[config.mk]
export PLATFORM = asap7
export DESIGN_NAME = button_debounce_reader
export DESIGN_NICKNAME = d
export VERILOG_FILES = /design/src/rtl/btn_pkg.sv /design/src/rtl/sync_2ff.sv /design/src/rtl/button_debounce_reader.sv
export SDC_FILE = /design/constraint.sdc
export NUM_CORES = 1
export LEC_CHECK = 0
export BUFFER_PORTS_ARGS = -buffer_cell BUFx2_ASAP7_75t_R
export CAP_MARGIN = 30
export CORE_MARGIN = 1
export CORE_UTILIZATION = 35
export CORNER = TC
export CTS_CLUSTER_SIZE = 28
export DETAILED_ROUTE_END_ITERATION = 10
export HOLD_SLACK_MARGIN = 10.0
export PLACE_DENSITY = 0.54
export SYNTH_ARGS = -nofsm -noshare
export SYNTH_HDL_FRONTEND = slang
export SYNTH_SLANG_ARGS = --single-unit
[constraint.sdc]
# times in ps, capacitances in fF
create_clock -name CLK -period 495 [get_ports CLK]
set_input_delay 49.5 -clock CLK [delete_from_list [all_inputs] [get_ports CLK]]
set_output_delay 49.5 -clock CLK [all_outputs]
set_load 1 [all_outputs]
[src/rtl/btn_pkg.sv]
// Shared types and board timing defaults for the push-button reader.
// Default timings assume the 50 MHz board clock.
package btn_pkg;

  localparam int unsigned CLK_HZ                = 50_000_000;
  localparam int unsigned DEF_DEBOUNCE_CYCLES   = CLK_HZ / 50;  // 20 ms
  localparam int unsigned DEF_LONG_PRESS_CYCLES = CLK_HZ;       // 1 s

  typedef enum logic [2:0] {
    ST_IDLE         = 3'd0,
    ST_PRESS_WAIT   = 3'd1,
    ST_PRESSED      = 3'd2,
    ST_LONG_HELD    = 3'd3,
    ST_RELEASE_WAIT = 3'd4
  } btn_state_e;

endpackage : btn_pkg

[src/rtl/sync_2ff.sv]
// Two-flop synchroniser for an asynchronous board input.
// The reset value is a parameter so each input can start in its inactive level.
module sync_2ff #(
  parameter logic RST_VAL = 1'b0
) (
  input  logic clk_i,
  input  logic rst_i,
  input  logic d_i,
  output logic q_o
);

  logic meta_q;
  logic sync_q;

  always_ff @(posedge clk_i) begin
    if (rst_i) begin
      meta_q <= RST_VAL;
      sync_q <= RST_VAL;
    end else begin
      meta_q <= d_i;
      sync_q <= meta_q;
    end
  end

  assign q_o = sync_q;

endmodule : sync_2ff

[src/rtl/button_debounce_reader.sv]
// Debounces a raw push-button pin and produces a clean level, press/release/long-press
// pulses and a press-toggled state, all from registered outputs.
module button_debounce_reader
  import btn_pkg::*;
#(
  parameter int unsigned DEBOUNCE_CYCLES   = DEF_DEBOUNCE_CYCLES,
  parameter int unsigned LONG_PRESS_CYCLES = DEF_LONG_PRESS_CYCLES,
  parameter bit          ACTIVE_LOW        = 1'b1
) (
  input  logic CLK,
  input  logic RST,
  input  logic BTN,
  output logic PRESSED,
  output logic PRESS_PULSE,
  output logic RELEASE_PULSE,
  output logic LONG_PULSE,
  output logic TOGGLE
);

  localparam int unsigned DEB_W  = $clog2(DEBOUNCE_CYCLES + 1);
  localparam int unsigned LONG_W = $clog2(LONG_PRESS_CYCLES + 1);

  localparam logic [DEB_W-1:0]  DEB_LAST  = DEB_W'(DEBOUNCE_CYCLES - 1);
  localparam logic [DEB_W-1:0]  DEB_MAX   = DEB_W'(DEBOUNCE_CYCLES);
  localparam logic [LONG_W-1:0] LONG_LAST = LONG_W'(LONG_PRESS_CYCLES - 1);
  localparam logic [LONG_W-1:0] LONG_MAX  = LONG_W'(LONG_PRESS_CYCLES);

  logic btn_norm_s;
  logic btn_s;

  btn_state_e        state_q, state_d;
  logic [DEB_W-1:0]  deb_cnt_q, deb_cnt_d, deb_inc_s;
  logic [LONG_W-1:0] long_cnt_q, long_cnt_d, long_inc_s;
  logic              long_flag_q, long_flag_d;
  logic              press_ev_q, press_ev_d;
  logic              rel_ev_q, rel_ev_d;
  logic              long_ev_q, long_ev_d;

  logic pressed_q, pressed_d;
  logic press_pulse_q, press_pulse_d;
  logic rel_pulse_q, rel_pulse_d;
  logic long_pulse_q, long_pulse_d;
  logic toggle_q, toggle_d;

  // Normalise polarity first so the synchroniser resets to "released" (0).
  assign btn_norm_s = BTN ^ ACTIVE_LOW;

  sync_2ff #(
    .RST_VAL(1'b0)
  ) u_sync (
    .clk_i(CLK),
    .rst_i(RST),
    .d_i  (btn_norm_s),
    .q_o  (btn_s)
  );

  assign deb_inc_s  = (deb_cnt_q == DEB_MAX)   ? deb_cnt_q  : deb_cnt_q + DEB_W'(1);
  assign long_inc_s = (long_cnt_q == LONG_MAX) ? long_cnt_q : long_cnt_q + LONG_W'(1);

  always_ff @(posedge CLK) begin
    if (RST) begin
      state_q     <= ST_IDLE;
      deb_cnt_q   <= '0;
      long_cnt_q  <= '0;
      long_flag_q <= 1'b0;
      press_ev_q  <= 1'b0;
      rel_ev_q    <= 1'b0;
      long_ev_q   <= 1'b0;
    end else begin
      state_q     <= state_d;
      deb_cnt_q   <= deb_cnt_d;
      long_cnt_q  <= long_cnt_d;
      long_flag_q <= long_flag_d;
      press_ev_q  <= press_ev_d;
      rel_ev_q    <= rel_ev_d;
      long_ev_q   <= long_ev_d;
    end
  end

  always_comb begin
    state_d     = state_q;
    deb_cnt_d   = deb_cnt_q;
    long_cnt_d  = long_cnt_q;
    long_flag_d = long_flag_q;
    press_ev_d  = 1'b0;
    rel_ev_d    = 1'b0;
    long_ev_d   = 1'b0;
    case (state_q)
      ST_IDLE: begin
        if (btn_s) begin
          state_d   = ST_PRESS_WAIT;
          deb_cnt_d = DEB_W'(1);
        end else begin
          deb_cnt_d = '0;
        end
      end
      ST_PRESS_WAIT: begin
        if (!btn_s) begin
          state_d   = ST_IDLE;
          deb_cnt_d = '0;
        end else if (deb_cnt_q == DEB_LAST) begin
          state_d    = ST_PRESSED;
          deb_cnt_d  = '0;
          press_ev_d = 1'b1;
        end else begin
          deb_cnt_d = deb_inc_s;
        end
      end
      ST_PRESSED: begin
        // Release wins over a long threshold reached in the same cycle.
        if (!btn_s) begin
          state_d   = ST_RELEASE_WAIT;
          deb_cnt_d = DEB_W'(1);
        end else if (long_cnt_q == LONG_LAST) begin
          state_d     = ST_LONG_HELD;
          long_flag_d = 1'b1;
          long_ev_d   = 1'b1;
        end else begin
          long_cnt_d = long_inc_s;
        end
      end
      ST_LONG_HELD: begin
        if (!btn_s) begin
          state_d   = ST_RELEASE_WAIT;
          deb_cnt_d = DEB_W'(1);
        end else begin
          state_d = ST_LONG_HELD;
        end
      end
      ST_RELEASE_WAIT: begin
        if (btn_s) begin
          state_d   = long_flag_q ? ST_LONG_HELD : ST_PRESSED;
          deb_cnt_d = '0;
        end else if (deb_cnt_q == DEB_LAST) begin
          state_d     = ST_IDLE;
          deb_cnt_d   = '0;
          long_cnt_d  = '0;
          long_flag_d = 1'b0;
          rel_ev_d    = 1'b1;
        end else begin
          deb_cnt_d = deb_inc_s;
        end
      end
      default: begin
        state_d     = ST_IDLE;
        deb_cnt_d   = '0;
        long_cnt_d  = '0;
        long_flag_d = 1'b0;
      end
    endcase
  end

  always_comb begin
    pressed_d     = (state_q == ST_PRESSED) || (state_q == ST_LONG_HELD) ||
                    (state_q == ST_RELEASE_WAIT);
    press_pulse_d = press_ev_q;
    rel_pulse_d   = rel_ev_q;
    long_pulse_d  = long_ev_q;
    toggle_d      = toggle_q ^ press_ev_q;
  end

  always_ff @(posedge CLK) begin
    if (RST) begin
      pressed_q     <= 1'b0;
      press_pulse_q <= 1'b0;
      rel_pulse_q   <= 1'b0;
      long_pulse_q  <= 1'b0;
      toggle_q      <= 1'b0;
    end else begin
      pressed_q     <= pressed_d;
      press_pulse_q <= press_pulse_d;
      rel_pulse_q   <= rel_pulse_d;
      long_pulse_q  <= long_pulse_d;
      toggle_q      <= toggle_d;
    end
  end

  assign PRESSED       = pressed_q;
  assign PRESS_PULSE   = press_pulse_q;
  assign RELEASE_PULSE = rel_pulse_q;
  assign LONG_PULSE    = long_pulse_q;
  assign TOGGLE        = toggle_q;

endmodule : button_debounce_reader

==> results of run 1 <==
worst max-delay path by stage:
stage / slack [ps] / cells past startpoint / to / startpoint
finish: 72 / 7 / long_cnt_q[8] / deb_cnt_q[2]
global route: 60 / 7 / long_cnt_q[8] / deb_cnt_q[2]
CTS: 72 / 7 / long_cnt_q[8] / deb_cnt_q[2]
floorplan: 134 / 8 / long_cnt_q[25] / long_cnt_q[8]
detailed placement: 72 / 7 / long_cnt_q[8] / deb_cnt_q[2]
global placement: 74 / 7 / long_cnt_q[8] / deb_cnt_q[2]
worst max-delay path: cells and delay by family, from the launching register on:
family	cells	cell delay, ps
xor gates and xnor gates	1	59
AOI/OAI and AO/OA	2	76
DFF	1	69
and+or+nand+nor	4	203
cells by family after synthesis:
| logic type | Yosys count | share of synthesized area, % |
|---|---|---|
| flip-flops | 60 | 41.47 |
| AND/OR/NAND/NOR | 133 | 29.58 |
| buffers and inverters | 39 | 5.252 |
| AO/OA/AOI/OAI | 66 | 18.38 |
| XOR/XNOR | 14 | 5.321 |
power by group through the flow:
stage               clock network [mW]  registers (mW)  logic (mW)
CTS                              0.108           0.143     0.00539
finish                           0.106           0.143     0.00535
floorplan                            0           0.149     0.00473
global placement                     0           0.149     0.00513
detailed placement                   0           0.149     0.00511
global route                     0.113           0.143     0.00569
state kept, by name, summed over array words and instances (netlist names):
signal	count
u_sync.q_o	1
long_cnt_q	26
RELEASE_PULSE	1
u_sync.meta_q	1
long_flag_q	1
PRESSED	1
long_ev_q	1
PRESS_PULSE	1
TOGGLE	1
state_q	3
deb_cnt_q	20
press_ev_q	1
LONG_PULSE	1
rel_ev_q	1
cell usage after synthesis (12+ instances only):
master	instances	area share [%]
DFFHQNx1	60	41
INVx1	27	2.8
AND3x1	23	4.8
OAI21x1	21	5.8
OR3x1	21	4.4
AND2x2	17	3.5
OA21x2	15	3.6
OR4x1	15	3.6
OA211x2	13	3.6
NAND2x1	12	2.5
NOR2x1	12	2.5
OR2x2	12	2.5
metal layers:
layer | global-route usage (%) | up-vias
M7 | 0 | -
M6 | 0 | 0
M5 | 1.928 | 0
M4 | 1.890 | 15
M3 | 9.792 | 79
M2 | 12.34 | 1491
M1 | - | 1126
area by class of cell:
cell class | count | area, um2
clock buffers | 13 | 1.429
multi-input cells | 213 | 22.48
repair buffers | 10 | 0.7436
clock inverters | 3 | 0.2187
inverters | 27 | 1.181
flip-flops and latches | 60 | 17.50
fillers | 564 | 71.92
well taps | 80 | 2.333
==> summary.md, run 1 <==
| Metric | Value |
|---|---|
| Reg clk slew, reported paths | `between 20 and 25 ps` |
| F_max | `around 2400 MHz` |
| Power Density | `~5600 nW/um2` |
| H-tree depth | `3` |
| Most frequent cells in the layout | `DFFHQNx1 (60), INVx1 (27), AND3x1 (23)` |
| Routed vias/inst | `between 6 and 7` |
| Die Y | `roughly 13 um` |
| DIE AREA | `168.5 um2` |
| DRT Wirelength | `approximately 670 um` |
| Clock tree buffer depth | `2` |
| Crit. End Element | `flop` |
| First-pass DRT Iterations | `4` |
| Worst EP required | `around 540 ps` |
| WL M4 | `roughly 32 um` |
| Synthesized net count | `~320` |
| Clk_skew | `~4.2 ps` |
| WL M3 | `between 300 and 400 um` |
| Slew Limit Fails | `0` |
| Final GP Congestion | `just over 0.5` |
| Largest net degree at the start of global routing | `24` |
| Number of I/O port buffers | `7` |
| Top layer in use | `M5` |
| Syn Area/Cell | `roughly 0.14 um2` |
| Root Driver | `BUFx4` |
| Static Leak | `41.89 nW` |
| Hold_ws | `12.68 ps` |
| Fin. Hold Viols | `0` |
| NumNets Final | `roughly 320` |
| # diodes | `0` |
| Fin cells | `a little over 400` |
| Share of layout cells above drive strength 1 | `about a third` |
| Register share of total power | `approximately 56%` |
| Total power | `between 0.2 and 0.3 mW` |
| M2 WL | `roughly 300 um` |
| FF-to-FF path depth | `7` |
| Worst slew margin | `45.29%` |
| Clk pwr share | `between 40% and 50%` |
| Final cell utilization of the core | `between 30% and 40%` |
| Logic pwr share | `around 2.1%` |
| Critical path, cell by cell | `OR4x1 -> OR4x1 -> AO32x1 -> AO21x2 -> OR3x1 -> XOR2x2 -> AND2x2` |
| DR iter-0 viols | `21` |
| Finish-stage setup viols | `0` |
| RR Endpoint | `long_cnt_q[8]` |
| Worst slew pin tran | `roughly 180 ps` |
| Switching part of the total | `between 20 and 25%` |
| Syn Std Cell Area | `around 42 um2` |
| Critical path fanouts, max | `20` |
| Int Pwr | `just under 0.2 mW` |
| Sw Pwr | `0.05735 mW` |
| Worst reg2reg setup slack | `between 70 and 80 ps` |
| WHS Path Cells | `2` |
| GRT Residual Overflow | `0` |
| Dpl ws | `just over 70 ps` |
| Vias | `roughly 2.7k` |
| Number of global-route vias before repair | `about 2.5k` |
| Post-route ant nets | `0` |
| #FFs+latches synth | `60` |
| I/O pin count | `8` |
| Worst Slack Setup Final | `72.18 ps` |
| Chip width | `roughly 13 um` |
| Critical Path Source Type | `flop` |
| Tmin final | `about 420 ps` |
| CTS resizes | `0` |
| Status | `completed` |
| WL per Instance | `1.658 um` |
| Max-cap violation count | `0` |
| Setup_tns | `0 ps` |
| IR drop worst, VDD | `2.387 mV` |
| Most frequent CP cell | `OR4x1` |
| Placed Area | `between 40 and 50 um2` |
| Cts hold-fix bufs | `2` |
| Critical R2R Launch | `deb_cnt_q[2]` |
| First-pass GRT wire length | `1.148 mm` |
| Critical path's slowest cell | `OR3x1` |
| Post-route cell area | `~46 um2` |
| WP data arrival | `472 ps` |
| RSZ-0062 raised after global routing | `no` |
| Async S/R FF share, synth | `0%` |
| HP Start | `RST` |
| Overall Global Routing Usage | `under 10%` |
| DRC | `0` |
| HP Class | `input port to flop` |
| Synth warnings | `1` |
| Core ar. | `approximately 120 um2` |
| Syn-to-layout area delta | `8.741%` |
| Clk sinks | `60` |
| Synth cell types | `33` |
| Post-CTS setup buffer count | `0` |
| Hpwl dp | `about 470 um` |
| Most common cell after layout, fill and taps aside | `DFFHQNx1` |
| WS Path Type | `flop to flop` |
| Placed insts | `388` |
| Row count | `40` |
| Worst skew pair latency | `62 ps` |
| Effective utilization at floorplan | `between 30% and 40%` |
| Total CTS buffers | `9` |
| Sequential share of the synthesized area | `between 40% and 50%` |
| Cells after synthesis | `around 310` |
| Delay of the slowest critical-path stage | `~92 ps` |
| Min-Delay Endpoint | `long_cnt_q[7]` |
| Fin crit share | `85.42%` |
| CTS tree | `built` |
| Post-synth top flop | `DFFHQNx1` |
No activity file was read; power rests on OpenSTA's default activity.
==> inputs of run 2 (changes only) <==
- BUFFER_PORTS_ARGS: -buffer_cell BUFx2_ASAP7_75t_R -> default
- CAP_MARGIN: 30 -> default
- DONT_BUFFER_PORTS: default -> 1
- PLACE_DENSITY: 0.54 -> 0.53
==> run 2 against run 1 <==
  * Cell count shrank 0.49%
  * Maximum frequency grew 4.6%
  * Routed wire length grew 2.2%
  * Register-to-register slack gained 19 ps
  * Sequential share of layout area is essentially flat
  * Clock power is essentially flat
  * Via count shrank 0.15%
  * Critical path type unchanged
  * Critical endpoint unchanged
  * Largest power group unchanged
==> summary.md, run 2 (synthesis results as in run 1) <==
| Metric | Value |
|---|---|
| Status | `completed` |
| Delay-heaviest family, CP | `simple AND/OR/NAND/NOR gates` |
| Most frequent cells in the layout | `DFFHQNx1 (60), INVx1 (27), AND3x1 (23)` |
| Die Y | `between 10 and 15 um` |
| Delay of the slowest critical-path stage | `just under 70 ps` |
| DR iter-0 viols | `55` |
| Critical path's slowest cell | `DFFHQNx1` |
| Post-CTS setup buffer count | `0` |
| Worst skew pair latency | `62 ps` |
| H-tree depth | `3` |
| Effective utilization at floorplan | `about 36%` |
| RSZ-0062 raised after global routing | `no` |
| Overall Global Routing Usage | `between 5 and 6%` |
| Total CTS buffers | `9` |
| Reg clk slew, reported paths | `20 ps` |
| Vias | `roughly 2.7k` |
| Fin. Hold Viols | `0` |
| Syn-to-layout area delta | `8.810%` |
| Clk_skew | `just over 4 ps` |
| Most frequent CP cell | `OR4x1` |
| Post-route ant nets | `0` |
| NumNets Final | `about 320` |
| Final GP Congestion | `about 0.5` |
| WP data arrival | `about 450 ps` |
| M2 WL | `313 um` |
| Hpwl dp | `about 470 um` |
| HP Class | `input port to flop` |
| Routed vias/inst | `between 6 and 7` |
| WL per Instance | `approximately 1.7 um` |
| Final cell utilization of the core | `between 30% and 40%` |
| IR drop worst, VDD | `around 2.5 mV` |
| Setup_tns | `0 ps` |
| Root Driver | `BUFx4` |
| First-pass GRT wire length | `1.137 mm` |
| Worst EP required | `545 ps` |
| Fill cells | `around 560` |
| Storage cell area | `around 17 um2` |
| Fin crit share | `81.66%` |
| First-pass DRT Iterations | `2` |
| Top reg by flops | `long_cnt_q` |
| Largest net degree at the start of global routing | `24` |
| Finish-stage setup viols | `0` |
| # diodes | `0` |
| Hold_ws | `between 15 and 20 ps` |
| Critical Path Source Type | `flop` |
| Power Density | `5602 nW/um2` |
| DRC | `0` |
| Placed Area | `between 40 and 50 um2` |
| Slew Limit Fails | `0` |
| Row count | `40` |
| Post-route cell area | `between 40 and 50 um2` |
| Share of layout cells above drive strength 1 | `a little under a third` |
| Most common cell after layout, fill and taps aside | `DFFHQNx1` |
| Static Leak | `between 40 and 50 nW` |
| Crit. End Element | `flop` |
| I/O pin count | `8` |
| WS Path Type | `flop to flop` |
| GRT Residual Overflow | `0` |
| Clock tree buffer depth | `2` |
| F_max | `around 2500 MHz` |
| Total power | `~0.26 mW` |
| CTS tree | `built` |
| Clk sinks | `60` |
| CTS resizes | `0` |
| Number of I/O port buffers | `0` |
| DRT Wirelength | `about 690 um` |
| Max-cap violation count | `0` |
| Top flop regs | `long_cnt_q x26, deb_cnt_q x20, state_q x3` |
| Worst slew pin tran | `between 90 and 100 ps` |
| Critical path, cell by cell | `OR4x1 -> OR4x1 -> AO32x1 -> AO21x2 -> OR3x1 -> BUFx6f -> XOR2x2 -> AND2x2` |
| Core ar. | `roughly 120 um2` |
| Worst slew margin | `between 70% and 80%` |
| Chip width | `between 10 and 15 um` |
| Buf+Inv Stages, Crit Path | `1` |
| Number of global-route vias before repair | `2426` |
| Max reg flops | `26` |
| WL M3 | `approximately 320 um` |
| Area of the multi-input gates | `between 20 and 25 um2` |
| Critical path fanouts, max | `12` |
| DIE AREA | `between 150 and 200 um2` |
| Tmin final | `about 400 ps` |
| WL M4 | `between 30 and 40 um` |
## run 2: layer usage
metal  global-route usage, %  share of wire, %  vias to the layer above
M5                     2.743               2.9                        0
M1                         -                 -                     1123
M3                     9.719                47                       81
M2                     12.19                45                     1487
M4                     1.771               4.7                       16
M6                         0                 0                        0
M7                         0                 0                        -
## run 2: final timing paths
check                     from  slack (ps)       endpoint  cells after the start
setup reg to reg  deb_cnt_q[2]          91  long_cnt_q[8]                      8
setup / recovery  deb_cnt_q[2]          91  long_cnt_q[8]                      8
hold reg to reg       rel_ev_q          49  RELEASE_PULSE                      1
hold / removal             RST          20       rel_ev_q                      2
## run 2: layout make-up
cell class / count / share of cell area (%)
clock buffer: 15 / 3.620
inverter: 27 / 2.572
multi-input combinational: 213 / 48.97
sequential: 60 / 38.11
tap: 80 / 5.081
timing repair buffer: 9 / 1.651
## run 2: timing repair
| item | CTS | global route |
|---|---|---|
| hold endpoints to repair | 9 | 2 |
| hold buffers | 5 | 1 |
| setup endpoints to repair | 0 | 0 |
## run 2: through the flow
step / setup WS [ps] / cells
2_1_floorplan: 133.8 / 312
3_3_place_gp: 92.57 / 383
3_5_place_dp: 91.15 / 383
4_1_cts: 91.75 / 403
5_1_grt: 79.30 / 404
6_report: 90.77 / 404
## run 2: worst register-to-register path: cells and delay by family (launching register included)
| kind | cells | stage delay [ps] |
|---|---|---|
| AND/OR/NAND/NOR | 4 | 171 |
| AO/OA/AOI/OAI | 2 | 76 |
| flip-flops | 1 | 69 |
| buffers and inverters | 1 | 40 |
| XOR/XNOR | 1 | 37 |
## run 2: report_power, final
group | switching [mW] | leakage (nW) | internal, mW
logic | 0.00331 | 27.0 | 0.00209
registers | 0.000408 | 13.1 | 0.143
clock network | 0.0505 | 2.00 | 0.0576
==> inputs of run 3 (changes only) <==
- PLACE_DENSITY: 0.53 -> 0.55
- clock period: 495 -> 370 ps (I/O delays scaled with it)
==> run 3 against run 2 <==
  * Register-to-register slack worse by 82 ps
  * Maximum frequency increased by 12%
  * Non-clock buffer count is 16 higher
  * Sequential power is 33% higher
  * Sequential share of layout area shrank 1.1 points
  * Die area is the same
  * Core utilization up 1.2 points
  * Critical endpoint unchanged
==> summary.md, run 3 (synthesis results as in run 1) <==
| Metric | Value |
|---|---|
| First-pass GRT wire length | `between 1 and 1.5 mm` |
| Core ar. | `117.8 um2` |
| Placed Area | `between 40 and 50 um2` |
| RSZ-0062 raised after global routing | `no` |
| Status | `completed` |
| Syn-to-layout area delta | `12.13%` |
| Routed vias/inst | `~6.5` |
| Tmin final | `between 300 and 400 ps` |
| WS Path Type | `flop to flop` |
| Worst Slack Setup Final | `about 9.0 ps` |
| Worst skew pair latency | `approximately 62 ps` |
| Fin crit share | `97.58%` |
| WL M3 | `between 300 and 400 um` |
| Critical Path Source Type | `flop` |
| Max reg flops | `26` |
| Power Density | `around 7200 nW/um2` |
| Max-cap violation count | `0` |
| Number of I/O port buffers | `0` |
| Post-route cell area | `~47 um2` |
| DRT Wirelength | `just under 700 um` |
| DR iter-0 viols | `30` |
| I/O pin count | `8` |
| Top reg by flops | `long_cnt_q` |
| Slew Limit Fails | `0` |
| Share of layout cells above drive strength 1 | `around a third` |
| Total CTS buffers | `9` |
| WHS Path Cells | `4` |
| Critical path fanouts, max | `20` |
| Setup_tns | `0 ps` |
| Critical R2R Launch | `deb_cnt_q[2]` |
| Largest net degree at the start of global routing | `24` |
| Post-route ant nets | `0` |
| FF-to-FF path depth | `8` |
| Final GP Congestion | `0.5364` |
| Chip width | `roughly 13 um` |
| Most frequent cells in the layout | `DFFHQNx1 (60), INVx1 (27), AND3x1 (23)` |
| Die Y | `~13 um` |
| Static Leak | `approximately 45 nW` |
| RR Endpoint | `long_cnt_q[8]` |
| GRT Residual Overflow | `0` |
| WL per Instance | `~1.6 um` |
| IR drop worst, VDD | `around 4.5 mV` |
| Fin. Hold Viols | `0` |
| # diodes | `0` |
| Fill cells | `560` |
| Top layer in use | `M5` |
| Clk sinks | `60` |
| Number of global-route vias before repair | `2574` |
| WP data arrival | `411 ps` |
| Top flop regs | `long_cnt_q x26, deb_cnt_q x20, state_q x3` |
| M2 WL | `about 300 um` |
| Vias | `between 2k and 3k` |
| Clock tree buffer depth | `2` |
| Hpwl dp | `about 470 um` |
| Worst reg2reg setup slack | `roughly 9.0 ps` |
| Most common cell after layout, fill and taps aside | `DFFHQNx1` |
| Post-CTS setup buffer count | `0` |
| Dpl ws | `between 4 and 5 ps` |
| Root Driver | `BUFx4` |
| HP Start | `BTN` |
| Crit. End Element | `flop` |
| Overall Global Routing Usage | `between 5 and 6%` |
| HP Class | `input port to flop` |
| Finish-stage setup viols | `0` |
| DRC | `0` |
| H-tree depth | `3` |
| WL M4 | `between 30 and 40 um` |
| Min-Delay Endpoint | `u_sync.meta_q` |
| DIE AREA | `between 150 and 200 um2` |
| Reg clk slew, reported paths | `approximately 22 ps` |
| F_max | `between 2000 and 3000 MHz` |
| Effective utilization at floorplan | `a little over a third` |
| Worst slew pin tran | `roughly 86 ps` |
| Worst slew margin | `73.15%` |
| Worst EP required | `roughly 420 ps` |
| Row count | `40` |
| NumNets Final | `339` |
| Clk_skew | `about 4.4 ps` |
| CTS tree | `built` |
| First-pass DRT Iterations | `4` |
run 3: cell types whose count changed in the layout (fill, tap and decap cells not counted):
cell,before,now
OR3x1,21,20
OR3x2,0,1
BUFx3,2,18
BUFx4f,4,2
INVx3,0,3
run 3: worst max path at each step:
stage	start	end	slack, ps	depth (start not counted)
finish	deb_cnt_q[2]	long_cnt_q[8]	9	8
global route	deb_cnt_q[2]	long_cnt_q[17]	2	8
CTS	long_cnt_q[10]	long_cnt_q[25]	8	7
detailed placement	long_cnt_q[10]	long_cnt_q[25]	5	7
global placement	long_cnt_q[10]	long_cnt_q[25]	10	7
floorplan	long_cnt_q[8]	long_cnt_q[25]	9	8
run 3: area by class of cell:
| class | instances | area (um2) | share of cell area, % |
|---|---|---|---|
| flip-flops and latches | 60 | 17.50 | 36.98 |
| well taps | 80 | 2.333 | 4.931 |
| clock buffers | 13 | 1.429 | 3.020 |
| clock inverters | 3 | 0.2187 | 0.4622 |
| multi-input cells | 213 | 22.50 | 47.55 |
| inverters | 27 | 1.181 | 2.496 |
| repair buffers | 25 | 2.158 | 4.561 |
run 3: layer usage:
metal	track usage (%)	up-vias
M7	0	-
M3	10.03	76
M4	1.914	11
M1	-	1156
M5	1.854	0
M2	11.64	1479
M6	0	0
run 3: critical path: stages (launching register included):
cell,delay (ps)
DFFHQNx1,56
OR4x1,47
OR4x1,41
AO32x1,38
AO21x2,39
OR3x1,35
BUFx6f,27
XOR2x2,40
AND2x2,19
run 3: what timing repair did:
item | in CTS | in global routing
setup endpoints to repair | 0 | 1
hold buffers | 6 | 0
endpoints found under the hold margin | 13 | 0
resized for setup | 0 | 1
run 3: power breakdown:
part           switching, mW  total [mW]  internal, mW
Combinational        0.00463     0.00756       0.00290
Clock                 0.0723       0.143        0.0705
Sequential          0.000427       0.192         0.191
Total                 0.0774       0.342         0.265
run 3: stage by stage:
stage               hold WS, ps  total power, mW  instances  util (%)
global placement          32.64           0.2058        399     38.38
finish                    15.27           0.3422        421     40.16
CTS                       13.44           0.3445        421     40.15
floorplan                 32.50           0.2060        312         -
global route              13.11           0.3514        421     40.16
detailed placement        32.72           0.2058        399     38.38
